[src/rtl/bcd_pkg.sv]
// Shared constants and FSM encoding for the binary-to-BCD converter.
package bcd_pkg;
  typedef enum logic [1:0] {IDLE, SHIFT, DONE} bcd_state_e;

  localparam int         BCD_DIGIT_W = 4;
  localparam logic [3:0] ADD3_THRESH = 4'd5;
endpackage

[src/rtl/bcd_digit_adjust.sv]
// Double-dabble correction for one BCD digit: add 3 when the digit is 5 or more.
module bcd_digit_adjust
  import bcd_pkg::*;
(
  input  logic [BCD_DIGIT_W-1:0] i_digit,
  output logic [BCD_DIGIT_W-1:0] o_digit
);
  always_comb begin
    o_digit = i_digit;
    if (i_digit >= ADD3_THRESH) o_digit = i_digit + 4'd3;
  end
endmodule

[src/rtl/bcd_converter_pro.sv]
// Sequential binary-to-BCD converter (shift-and-add-3), one magnitude bit per cycle.
// Optional per-digit leading-zero mask o_Blank is built only with BCD_LZ_BLANK_EN.
module bcd_converter_pro
  import bcd_pkg::*;
#(
  parameter int INPUT_WIDTH    = 8,
  parameter int DECIMAL_DIGITS = 3,
  parameter int SIGNED         = 0
) (
  input  logic                      i_Clock,
  input  logic                      i_Reset,
  input  logic [INPUT_WIDTH-1:0]    i_Binary,
  input  logic                      i_Start,
  output logic [DECIMAL_DIGITS*4-1:0] o_BCD,
  output logic                      o_Sign,
  output logic                      o_Overflow,
  output logic                      o_DV,
  output logic                      o_Busy
`ifdef BCD_LZ_BLANK_EN
  ,
  output logic [DECIMAL_DIGITS-1:0] o_Blank
`endif
);
  localparam int BCD_W = DECIMAL_DIGITS * BCD_DIGIT_W;
  localparam int CNT_W = $clog2(INPUT_WIDTH + 1);
  localparam logic [CNT_W-1:0] LAST_CNT = CNT_W'(INPUT_WIDTH - 1);

  bcd_state_e             state_q, state_d;
  logic [INPUT_WIDTH-1:0] mag_q, mag_d;
  logic [BCD_W-1:0]       work_q, work_d;
  logic [CNT_W-1:0]       cnt_q, cnt_d;
  logic                   neg_q, neg_d;
  logic                   ovf_acc_q, ovf_acc_d;
  logic [BCD_W-1:0]       bcd_q, bcd_d;
  logic                   sign_q, sign_d;
  logic                   ovf_q, ovf_d;
  logic                   dv_q, dv_d;
  logic                   busy_q, busy_d;

  logic [BCD_W-1:0]       adj;
  logic [BCD_W-1:0]       shifted;
  logic                   carry;
  logic                   in_neg;
  logic [INPUT_WIDTH-1:0] in_mag;

  for (genvar g = 0; g < DECIMAL_DIGITS; g++) begin : g_adj
    bcd_digit_adjust u_adj (
      .i_digit (work_q[g*BCD_DIGIT_W +: BCD_DIGIT_W]),
      .o_digit (adj[g*BCD_DIGIT_W +: BCD_DIGIT_W])
    );
  end

  // Any bit leaving the top digit is a multiple of 10^DECIMAL_DIGITS: flag it.
  assign carry   = adj[BCD_W-1];
  assign shifted = {adj[BCD_W-2:0], mag_q[INPUT_WIDTH-1]};

  // Negation in INPUT_WIDTH bits keeps the most negative value exact as unsigned.
  assign in_neg = (SIGNED != 0) && i_Binary[INPUT_WIDTH-1];
  assign in_mag = in_neg ? ((~i_Binary) + {{(INPUT_WIDTH-1){1'b0}}, 1'b1}) : i_Binary;

`ifdef BCD_LZ_BLANK_EN
  logic [DECIMAL_DIGITS-1:0] blank_q, blank_d, blank_nx;
  logic                      upper_zero;

  always_comb begin
    upper_zero = 1'b1;
    blank_nx   = '0;
    for (int k = DECIMAL_DIGITS - 1; k >= 0; k--) begin
      upper_zero  = upper_zero & (shifted[k*BCD_DIGIT_W +: BCD_DIGIT_W] == 4'd0);
      blank_nx[k] = (k > 0) && upper_zero;
    end
  end
`endif

  always_comb begin
    state_d   = state_q;
    mag_d     = mag_q;
    work_d    = work_q;
    cnt_d     = cnt_q;
    neg_d     = neg_q;
    ovf_acc_d = ovf_acc_q;
    bcd_d     = bcd_q;
    sign_d    = sign_q;
    ovf_d     = ovf_q;
    dv_d      = 1'b0;
    busy_d    = busy_q;
`ifdef BCD_LZ_BLANK_EN
    blank_d   = blank_q;
`endif
    case (state_q)
      SHIFT: begin
        mag_d     = mag_q << 1;
        work_d    = shifted;
        ovf_acc_d = ovf_acc_q | carry;
        cnt_d     = cnt_q + 1'b1;
        if (cnt_q == LAST_CNT) begin
          state_d = DONE;
          busy_d  = 1'b0;
          dv_d    = 1'b1;
          bcd_d   = shifted;
          ovf_d   = ovf_acc_q | carry;
          sign_d  = neg_q;
`ifdef BCD_LZ_BLANK_EN
          blank_d = blank_nx;
`endif
        end
      end
      default: begin
        if (state_q == DONE) state_d = IDLE;
        if (i_Start) begin
          state_d   = SHIFT;
          mag_d     = in_mag;
          neg_d     = in_neg;
          work_d    = '0;
          cnt_d     = '0;
          ovf_acc_d = 1'b0;
          busy_d    = 1'b1;
        end
      end
    endcase
  end

  always_ff @(posedge i_Clock) begin
    if (i_Reset) begin
      state_q   <= IDLE;
      mag_q     <= '0;
      work_q    <= '0;
      cnt_q     <= '0;
      neg_q     <= 1'b0;
      ovf_acc_q <= 1'b0;
      bcd_q     <= '0;
      sign_q    <= 1'b0;
      ovf_q     <= 1'b0;
      dv_q      <= 1'b0;
      busy_q    <= 1'b0;
`ifdef BCD_LZ_BLANK_EN
      blank_q   <= '1;
`endif
    end else begin
      state_q   <= state_d;
      mag_q     <= mag_d;
      work_q    <= work_d;
      cnt_q     <= cnt_d;
      neg_q     <= neg_d;
      ovf_acc_q <= ovf_acc_d;
      bcd_q     <= bcd_d;
      sign_q    <= sign_d;
      ovf_q     <= ovf_d;
      dv_q      <= dv_d;
      busy_q    <= busy_d;
`ifdef BCD_LZ_BLANK_EN
      blank_q   <= blank_d;
`endif
    end
  end

  assign o_BCD      = bcd_q;
  assign o_Sign     = sign_q;
  assign o_Overflow = ovf_q;
  assign o_DV       = dv_q;
  assign o_Busy     = busy_q;
`ifdef BCD_LZ_BLANK_EN
  assign o_Blank    = blank_q;
`endif
endmodule

[config.mk]
export PLATFORM = asap7
export DESIGN_NAME = bcd_converter_pro
export DESIGN_NICKNAME = d
export VERILOG_FILES = /design/src/rtl/bcd_pkg.sv /design/src/rtl/bcd_digit_adjust.sv /design/src/rtl/bcd_converter_pro.sv
export SDC_FILE = /design/constraint.sdc
export NUM_CORES = 1
export LEC_CHECK = 0
export ABC_AREA = 1
export BUFFER_PORTS_ARGS = -buffer_cell BUFx2_ASAP7_75t_R
export CAP_MARGIN = 20
export CORE_AREA = 1 1 8.9 9.1
export CORNER = TC
export CTS_BUF_LIST = BUFx4_ASAP7_75t_R
export DETAILED_ROUTE_END_ITERATION = 16
export DIE_AREA = 0 0 9.9 10.1
export PLACE_DENSITY_LB_ADDON = 0.08
export SLEW_MARGIN = 20
export SYNTH_ARGS = -nofsm -noshare
export SYNTH_HDL_FRONTEND = slang
export SYNTH_SLANG_ARGS = --single-unit
[constraint.sdc]
# times in ps, capacitances in fF
create_clock -name i_Clock -period 230 [get_ports i_Clock]
set_input_delay 11.5 -clock i_Clock [delete_from_list [all_inputs] [get_ports i_Clock]]
set_output_delay 11.5 -clock i_Clock [all_outputs]
set_load 10 [all_outputs]
[asap7_excerpts/config.mk]
# Excerpt of asap7/config.mk
# The design's config.mk overrides what is set with ?=.
export DONT_USE_CELLS          = *x1p*_ASAP7* *xp*_ASAP7*
export DONT_USE_CELLS          += SDF* ICG*
export IO_PLACER_H             ?= M4
export IO_PLACER_V             ?= M5
export MIN_ROUTING_LAYER       ?= M2
export MIN_CLK_ROUTING_LAYER   ?= M4
export MAX_ROUTING_LAYER       ?= M7
[asap7_excerpts/tech.lef]
# Excerpt of asap7/lef/asap7_tech_1x_201209.lef
LAYER M2
  TYPE ROUTING ;
  DIRECTION HORIZONTAL ;
  WIDTH 0.018 ;
  PITCH 0.045 0.036 ;
END M2
LAYER M3
  TYPE ROUTING ;
  DIRECTION VERTICAL ;
  PITCH 0.036 ;
  WIDTH 0.018 ;
END M3
LAYER M4
  TYPE ROUTING ;
  DIRECTION HORIZONTAL ;
  PITCH 0.048 ;
  WIDTH 0.024 ;
END M4
LAYER M5
  TYPE ROUTING ;
  DIRECTION VERTICAL ;
  PITCH 0.048 ;
  WIDTH 0.024 ;
END M5
LAYER M6
  TYPE ROUTING ;
  DIRECTION HORIZONTAL ;
  PITCH 0.064 ;
  WIDTH 0.032 ;
END M6
LAYER M7
  TYPE ROUTING ;
  DIRECTION VERTICAL ;
  PITCH 0.064 ;
  WIDTH 0.032 ;
  TYPE ROUTING ;
  DIRECTION VERTICAL ;
END M7
# Excerpt of asap7/lef/asap7sc7p5t_28_R_1x_220121a.lef
SITE asap7sc7p5t
  CLASS CORE ;
  SIZE 0.054 BY 0.270 ;
END asap7sc7p5t
[asap7_excerpts/setRC.tcl]
# Excerpt of asap7/setRC.tcl
# kohm/um and fF/um, for estimates until the routed wires are extracted.
set_layer_rc -layer M2 -resistance 4.62311E-02 -capacitance 1.84542E-01
set_layer_rc -layer M3 -resistance 3.63251E-02 -capacitance 1.53955E-01
set_layer_rc -layer M4 -resistance 2.03083E-02 -capacitance 1.89434E-01
set_layer_rc -layer M5 -resistance 1.93005E-02 -capacitance 1.71593E-01
set_layer_rc -layer M6 -resistance 1.18619E-02 -capacitance 1.76146E-01
set_layer_rc -layer M7 -resistance 1.25311E-02 -capacitance 1.47030E-01
set_wire_rc -signal -resistance 3.23151E-02 -capacitance 1.73323E-01
set_wire_rc -clock -resistance 5.13971E-02 -capacitance 1.44549E-01
[asap7_excerpts/cells.lib]
/* Excerpt of the cell library that the flow read, with its values unchanged. Cells: for some kinds
   of gate, the type with the most instances after synthesis of the first run. It also covers part
   of the worst setup path after layout of the first run. Delay tables are given for some arcs of
   that path, cut to the rows and columns near its slews and loads. Further tables are examples,
   with their first few index points only. Units and nominal conditions, the same in each file, are
   given once. Everything else is left out. */
/* asap7/lib/NLDM/asap7sc7p5t_AO_RVT_TT_nldm_211120.lib.gz */
library (asap7sc7p5t_AO_RVT_TT_nldm_211120) {
  delay_model : table_lookup;
  capacitive_load_unit (1,ff);
  leakage_power_unit : "1pW";
  time_unit : "1ps";
  voltage_unit : "1V";
  nom_temperature : 25;
  nom_voltage : 0.7;
  operating_conditions (PVT_0P7V_25C) {
    process : 1;
    temperature : 25;
    voltage : 0.7;
  }
  lu_table_template (delay_template_7x7_x1) {
    variable_1 : input_net_transition;
    variable_2 : total_output_net_capacitance;
  }
  cell (AOI21x1_ASAP7_75t_R) {
    area : 0.11664;
    leakage_power () {
      value : 126.959;
    }
    pin (Y) {
      direction : output;
      function : "(!A1 * !B) + (!A2 * !B)";
      timing () {
        related_pin : "A1";
        timing_sense : negative_unate;
        timing_type : combinational;
        cell_rise (delay_template_7x7_x1) {
          index_1 ("10, 20");
          index_2 ("0.72, 1.44");
          values ( \
            "11.0027, 13.9756", \
            "13.1862, 16.4899" \
          );
        }
      }
    }
    pin (A1) {
      direction : input;
      capacitance : 1.11252;
      rise_capacitance : 1.09883;
      fall_capacitance : 1.11252;
    }
    pin (A2) {
      direction : input;
      capacitance : 0.963289;
      rise_capacitance : 0.963289;
      fall_capacitance : 0.962465;
    }
    pin (B) {
      direction : input;
      capacitance : 1.13437;
      rise_capacitance : 1.13437;
      fall_capacitance : 1.1324;
    }
  }
}
/* asap7/lib/NLDM/asap7sc7p5t_INVBUF_RVT_TT_nldm_220122.lib.gz */
library (asap7sc7p5t_INVBUF_RVT_TT_nldm_211120) {
  lu_table_template (delay_template_7x7_x1) {
    variable_1 : input_net_transition;
    variable_2 : total_output_net_capacitance;
  }
  cell (BUFx3_ASAP7_75t_R) {
    area : 0.08748;
    pin (Y) {
      direction : output;
      function : "A";
      timing () {
        related_pin : "A";
        timing_sense : positive_unate;
        timing_type : combinational;
        cell_rise (delay_template_7x7_x1) {
          index_1 ("20, 40");
          index_2 ("5.76, 11.52");
          values ( \
            "26.961, 34.7612", \
            "32.3295, 40.228" \
          );
        }
      }
    }
    pin (A) {
      direction : input;
      capacitance : 0.62959;
      rise_capacitance : 0.62959;
      fall_capacitance : 0.629566;
    }
  }
  cell (INVx1_ASAP7_75t_R) {
    area : 0.04374;
    leakage_power () {
      value : 51.1588;
    }
    pin (Y) {
      direction : output;
      function : "!A";
      timing () {
        related_pin : "A";
        timing_sense : negative_unate;
        timing_type : combinational;
        cell_rise (delay_template_7x7_x1) {
          index_1 ("10, 20");
          index_2 ("1.44, 2.88");
          values ( \
            "11.6159, 17.3129", \
            "15.2686, 21.1646" \
          );
        }
      }
    }
    pin (A) {
      direction : input;
      capacitance : 0.619928;
      rise_capacitance : 0.619928;
      fall_capacitance : 0.619647;
    }
  }
}
/* asap7/lib/NLDM/asap7sc7p5t_SEQ_RVT_TT_nldm_220123.lib */
library (asap7sc7p5t_SEQ_RVT_TT_nldm_220123) {
  power_lut_template (passive_power_template_7x1) {
    variable_1 : input_transition_time;
  }
  cell (DFFHQNx1_ASAP7_75t_R) {
    area : 0.2916;
    leakage_power () {
      value : 229.737;
    }
    pin (QN) {
      direction : output;
      function : "IQN";
    }
    pin (CLK) {
      direction : input;
      capacitance : 0.474736;
      rise_capacitance : 0.474467;
      fall_capacitance : 0.474736;
      internal_power () {
        when : "(!D * !QN)";
        fall_power (passive_power_template_7x1) {
          index_1 ("5, 10");
          values ( \
            "0.573837, 0.570405" \
          );
        }
      }
    }
    pin (D) {
      direction : input;
      capacitance : 0.558822;
      rise_capacitance : 0.558822;
      fall_capacitance : 0.555706;
    }
    ff (IQN,IQNN) {
      clocked_on : "CLK";
      next_state : "!D";
    }
  }
}
/* asap7/lib/NLDM/asap7sc7p5t_SIMPLE_RVT_TT_nldm_211120.lib.gz */
library (asap7sc7p5t_SIMPLE_RVT_TT_nldm_211120) {
  lu_table_template (delay_template_7x7_x1) {
    variable_1 : input_net_transition;
    variable_2 : total_output_net_capacitance;
  }
  power_lut_template (power_template_7x7_x1) {
    variable_1 : input_transition_time;
    variable_2 : total_output_net_capacitance;
  }
  cell (NAND2x1_ASAP7_75t_R) {
    area : 0.08748;
    leakage_power () {
      value : 91.2355;
    }
    pin (Y) {
      direction : output;
      function : "(!A) + (!B)";
      timing () {
        related_pin : "B";
        timing_sense : negative_unate;
        timing_type : combinational;
        cell_fall (delay_template_7x7_x1) {
          index_1 ("20, 40");
          index_2 ("1.44, 2.88");
          values ( \
            "13.1088, 17.7457", \
            "16.8992, 23.1671" \
          );
        }
      }
      internal_power () {
        related_pin : "B";
        rise_power (power_template_7x7_x1) {
          index_1 ("5, 10");
          index_2 ("0.72, 1.44");
          values ( \
            "0.193895, 0.201608", \
            "0.186267, 0.19231" \
          );
        }
      }
    }
    pin (A) {
      direction : input;
      capacitance : 0.990183;
      rise_capacitance : 0.990183;
      fall_capacitance : 0.953971;
    }
    pin (B) {
      direction : input;
      capacitance : 0.990331;
      rise_capacitance : 0.988843;
      fall_capacitance : 0.990331;
    }
  }
  cell (NOR2x2_ASAP7_75t_R) {
    area : 0.1458;
    pin (Y) {
      direction : output;
      function : "(!A * !B)";
      timing () {
        related_pin : "B";
        timing_sense : negative_unate;
        timing_type : combinational;
        cell_fall (delay_template_7x7_x1) {
          index_1 ("20, 40, 80");
          index_2 ("1.44, 2.88");
          values ( \
            "11.8038, 14.945", \
            "15.4181, 19.7415", \
            "20.3562, 26.1443" \
          );
        }
      }
    }
    pin (A) {
      direction : input;
      capacitance : 1.93079;
      rise_capacitance : 1.86264;
      fall_capacitance : 1.93079;
    }
    pin (B) {
      direction : input;
      capacitance : 2.05083;
      rise_capacitance : 2.05083;
      fall_capacitance : 2.04352;
    }
  }
}
==> Use of the excerpt's cells after synthesis of the first run <==
{ "synth_cells_by_type": {"columns": ["cell", "n", "total_area_um2"], "rows": [
  ["NAND2x1", 45, 3.937],
  ["INVx1", 43, 1.881],
  ["DFFHQNx1", 42, 12.247],
  ["AOI21x1", 33, 3.849],
  ["NOR2x2", 5, 0.729],
  ["BUFx3", 2, 0.175],
  ["other types (20)", 82, 9.287],
  ["all cells", 252, 32.105]
]} }

==> Cell delays on the worst setup path of the routed design of the first run <==
Loads are pin plus wire capacitance. Wire resistance can move a delay away from a plain table lookup.
{ "layout_launch": {"path_type": "register to register", "launch_clk_at_ps": 56.5} }
{ "layout_arcs": {"columns": ["cell", "pins", "edges", "wire_delay_in_ps", "input_slew_ps", "load_cap_fF", "arc_delay_ps"], "rows": [
  ["DFFHQNx1", "CLK->QN", "rise->rise", 0.0, 24.5, 4.40, 72.8],
  ["NOR2x2", "B->Y", "rise->fall", 0.3, 51.4, 2.00, 18.6],
  ["INVx1", "A->Y", "fall->rise", 0.1, 19.2, 1.92, 16.9],
  ["NOR2x2", "A->Y", "rise->fall", 0.1, 21.6, 2.50, 16.0],
  ["AOI21x1", "A1->Y", "fall->rise", 0.2, 16.9, 1.33, 15.2],
  ["BUFx3", "A->Y", "rise->rise", 0.1, 33.0, 8.91, 34.2],
  ["NAND2x1", "B->Y", "rise->fall", 1.1, 32.0, 2.10, 17.9],
  ["NAND2x2", "B->Y", "fall->rise", 0.2, 21.9, 0.61, 11.8]
]} }
{ "layout_path_end": {"t_arrival_ps": 262.0, "t_required_ps": 275.4, "setup_slack_ps": 13.4} }

==> results.cfg, run 1 <==
[sta]
setup_viol = 0
slew_headroom_pct = 70.3
tns_ps = 0
skew_ps = 3.63
timing.fmax_mhz = 4620
fin_crit_sh_pct = 94.2
tightestPinTransition_ps = 95.2
grt_setup_unrepaired = no
final_max_slew_viol_count = 0
finalHoldViolCount = 0
fin_crit_ps = 217

[pwr]
ir_worst_vdd_mv = 2.41
cellPowerDensity_nw_per_um2 = 10200
p_leak_uw = 0.0350

[floorplanning]
chipWidth_um = 9.90
die_h_um = 10.1
dieArea_um2 = 100
rows = 29
io_pins = 27
fp.coreArea_um2 = 61.3
initial_utilization_pct = 52.4

[setup_path]
r2r_slack_ps = 13
critPathLaunchType = flop
worstPathArrival_ps = 262
worstSetupPathType = flop to flop
cp_max_fo = 8
required_ps = 275
cp-startpoint = cnt_q[0]
endpoint_kind = flop
r2r_start = cnt_q[0]

[synthesis]
synth_top_area_cell = DFFHQNx1
synth_area_leaders = DFFHQNx1 38%, NAND2x1 12%, AOI21x1 12%, OAI21x1 6.2%, INVx1 5.9%
ys_types = 26
synth_flop_cell = DFFHQNx1
yosysWarnings = 1
synth_nets = 263
synthTopCellsByCount = 45 x NAND2x1, 43 x INVx1, 42 x DFFHQNx1
yosysTopAreaCellShare_pct = 38.1
yosysSeqAreaShare_pct = 38.1
synth_most_common_cell = NAND2x1
netlist_instances = 252
syn_area_per_cell_um2 = 0.127
synthesis.area_um2 = 32.1
synth-seq-cells = 42
synthArstFlopShare_pct = 0

[routing]
vias = 2069
wl_um = 498
avgViaCountPerCell = 5.65
firstDrtPassIters = 2
drt_iter0_markers = 42
wl_per_cell_um = 1.36
drcViolationCount = 0
ant_nets = 0

[clock_tree]
cts_setup_buffers = 0
cts_resized = 0
clk_latency_ps = 56
root_buffer = BUFx4
clkTransAtPathRegs_ps = 25
max-clock-path-buffers = 2
clock_sinks = 42
ctsHtreeMaxLevel = 2
cts_tree = built
cts_buffers = 5

[global_routing]
grt_max_degree = 23
track_usage_pct = 6.59
grt_pass1_wl_um = 844
grt_pass1_vias = 2037
grt_overflow = 0

[final_layout]
syn2layout_area_growth_pct = 19.3
antenna_cells = 0
fillers = 341
layout.nets = 318
design_area_um2 = 38.3
drive_above_1_share_pct = 30.2

[place]
globalplace.congestion = 0.562
dp_hpwl_um = 370
place_area_um2 = 36.3
port_buffers = 25

[status]
status = finished, final reports clean

[job]
maxCapViolCount = 0

[hold_path]
hold_start = i_Binary[5]
min_path_type = input port to flop
==> flip-flops by register name (all words and copies together), names as in the netlist <==
register	cells
cnt_q	4
mag_q	8
o_BCD	12
o_Busy	1
o_DV	1
o_Overflow	1
ovf_acc_q	1
state_q	2
work_q	12
==> kinds of logic (layout without fill, tap and decap cells) <==
kind of cell           after synthesis  in the layout  share of synthesized area [%]
buffers and inverters               58            114                           9.67
AO/OA/AOI/OAI                       66             66                           24.3
flip-flops                          42             42                           38.1
other                                1              1                          0.136
XOR/XNOR                             6              6                           3.00
AND/OR/NAND/NOR                     79             79                           24.8
==> final cells by class <==
cell class / instances / area [µm²] / share of cell area [%]
multi-input combinational: 151 / 16.7 / 43.6
tie: 1 / 0.0437 / 0.114
tap: 58 / 1.69 / 4.41
sequential: 42 / 12.2 / 32.0
clock buffer: 6 / 0.612 / 1.60
timing repair buffer: 61 / 4.88 / 12.7
inverter: 45 / 2.01 / 5.25
clock inverter: 2 / 0.117 / 0.304
==> metal layers <==
metal	global-route usage (%)	wire length [µm]	up-vias
M1	-	-	895
M2	14.3	204	1091
M3	13.4	248	61
M4	2.23	30	22
M5	2.16	15	0
M6	0	0	0
M7	0	0	-
==> worst max-delay path, cell delays in order (launching register included) <==
cell and delay [ps]:
DFFHQNx1 73, NOR2x2 19, INVx1 17, NOR2x2 16, AOI21x1 15, BUFx3 34, NAND2x1 18, NAND2x2 12
==> through the flow <==
step / hold WS, ps / std cells / setup slack (ps) / util (%) / total power (µW)
after floorplan: 17.8 / 252 / 1.15 / - / 267
after global placement: 36.3 / 340 / 13.3 / 59.2 / 277
after detailed placement: 36.7 / 340 / 10.3 / 59.2 / 277
after CTS: 6.48 / 366 / 11.9 / 62.5 / 395
after global routing: 6.56 / 366 / 1.44 / 62.5 / 402
final: 7.37 / 366 / 13.4 / 62.5 / 391
==> power by group <==
| part | total [µW] | switching [µW] | internal (µW) |
|---|---|---|---|
| clock | 119 | 69.6 | 49.3 |
| combinational | 49.8 | 30.5 | 19.3 |
| sequential | 222 | 2.68 | 220 |
==> cell usage in the layout (no fill, tap or decap), types with 3 or more instances in the layout <==
master    count
NOR2x1        9
OAI21x1      17
BUFx6f        3
AND3x1        3
NOR3x1        6
DFFHQNx1     42
XOR2x2        6
AOI22x1       8
BUFx3        15
AOI21x1      33
OR3x1         5
INVx1        43
BUFx4         6
BUFx2        43
NAND2x1      45
NAND2x2       4
OA21x2        4
INVx2         3
NOR2x2        5
==> final timing paths <==
| path | to | cells past startpoint |
|---|---|---|
| worst max-delay path | o_BCD[8] | 7 |
| worst min-delay path | mag_q[5] | 5 |
| worst max register to register | o_BCD[8] | 7 |
| worst min register to register | o_BCD[0] | 1 |
==> repair_timing <==
item,4_1_cts,5_1_grt
hold buffers,18,0
endpoints found under the setup margin,0,0
hold endpoints to repair,13,0
Note: power is estimated with default switching activity, not from simulation.
==> run 2: changes to the inputs <==
- clock period: 230 -> 180 ps (I/O delays scaled with it)
==> results.cfg, run 2 (synthesis gave the netlist of run 1 again) <==
[status]
status = finished with violations
violations = negative setup slack

[pwr]
p_leak_uw = 0.0427
ir_worst_vdd_mv = 3.62
cellPowerDensity_nw_per_um2 = 12000

[place]
port_buffers = 25
dp_hpwl_um = 420
globalplace.congestion = 0.565
place_ws_ps = -23.4
place_inst = 364

[sta]
fin_crit_sh_pct = 112
tightestPinTransition_ps = 63.5
final_max_slew_viol_count = 0
slew_headroom_pct = 80.2
layout_setup_ws_ps = -22.4
finalHoldViolCount = 0
grt_setup_unrepaired = yes
skew_ps = 3.31
fin_crit_ps = 202
setup_viol = 39
timing.fmax_mhz = 4940

[setup_path]
required_ps = 225
worstPathArrival_ps = 247
r2r_slack_ps = -22
cp_max_fo = 5
worstRegToRegCells = 5
critPathLaunchType = flop
worstReg2RegEnd = cnt_q[0]
endpoint_kind = flop
worstSetupPathType = flop to flop
r2r_start = state_q[0]

[final_layout]
layout.cells.non_filler = 391
antenna_cells = 0
syn2layout_area_growth_pct = 32.7
drive_above_1_share_pct = 44.4
mostFrequentLayoutCells = 42 x DFFHQNx1, 42 x BUFx3, 37 x INVx1
layout.nets = 343

[routing]
drt_iter0_markers = 25
avgViaCountPerCell = 5.63
drcViolationCount = 0
ant_nets = 0
firstDrtPassIters = 2
wl_per_cell_um = 1.37
vias = 2201
wl_um = 535

[clock_tree]
clk_latency_ps = 57
clkTransAtPathRegs_ps = 24
clock_sinks = 42
cts_tree = built
root_buffer = BUFx4
ctsHtreeMaxLevel = 2
cts_buffers = 5
max-clock-path-buffers = 2

[floorplanning]
fp.coreArea_um2 = 61.3
dieArea_um2 = 100
initial_utilization_pct = 52.4
rows = 29
chipWidth_um = 9.90
io_pins = 27
die_h_um = 10.1

[global_routing]
grt_max_degree = 14
grt_pass1_wl_um = 914
grt_pass1_vias = 2162
track_usage_pct = 7.14
grt_overflow = 0

[hold_path]
holdPathStages = 4
hold_start = i_Start
min_path_type = input port to flop
holdPathEnd = state_q[1]

[job]
maxCapViolCount = 0
run 2: cell count changes in the layout (fill, tap and decap cells not counted), sizes merged:
cell,delta
BUF,+24
INV,+1
run 2: area by class of cell:
class / count / area [µm²]
Clock buffer: 5 / 0.510
Inverter: 45 / 2.10
Tie cell: 1 / 0.0437
Clock inverter: 3 / 0.204
Multi-Input combinational cell: 151 / 18.2
Sequential cell: 42 / 12.2
Fill cell: 350 / 18.7
Tap cell: 58 / 1.69
Timing Repair Buffer: 86 / 7.61
run 2: critical path: stages, from the launching register on:
cell      delay (ps)
DFFHQNx1          70
NOR2x2            26
BUFx6f            24
NOR2x2            15
BUFx6f            26
OA211x2           28
run 2: layer usage:
metal | global-route usage [%] | routed length, µm | vias to the layer above
M7 | 0 | 0 | -
M6 | 0 | 0 | 0
M5 | 2.11 | 16 | 0
M4 | 2.27 | 34 | 23
M3 | 15.3 | 270 | 69
M2 | 15.0 | 213 | 1165
M1 | - | - | 944
run 2: through the flow:
step / total power (µW) / TNS [ps] / utilization, % / cell area, µm² / hold slack [ps]
after floorplan: 348 / -1163 / - / 33.3 / 15.3
after global placement: 366 / -587 / 64.4 / 39.5 / 33.9
after detailed placement: 366 / -624 / 64.4 / 39.5 / 34.4
after CTS: 515 / -630 / 69.1 / 42.4 / 0.878
after global routing: 525 / -894 / 69.5 / 42.6 / 0.784
final: 512 / -648 / 69.5 / 42.6 / 0.876
run 2: how the worst max path moves through the flow:
stage	start	to	slack [ps]	depth (start not counted)
finish	state_q[0]	cnt_q[0]	-22	5
global route	state_q[0]	work_q[10]	-28	6
CTS	state_q[0]	work_q[0]	-21	6
detailed placement	state_q[0]	work_q[10]	-23	5
global placement	state_q[0]	work_q[10]	-22	5
floorplan	state_q[0]	o_BCD[0]	-47	7
run 2: repair_timing:
item,in CTS,in global routing
hold buffers,16,1
resized for setup,17,7
setup buffers,2,0
pin swaps,12,5
endpoints found under the setup margin,42,46
endpoints found under the hold margin,11,1
run 2: power by group:
group,leakage (µW),internal (µW),switching (µW)
sequential,0.00925,281,3.07
combinational,0.0327,32.7,46.4
clock,0.000801,56.5,92.9
total,0.0427,370,142
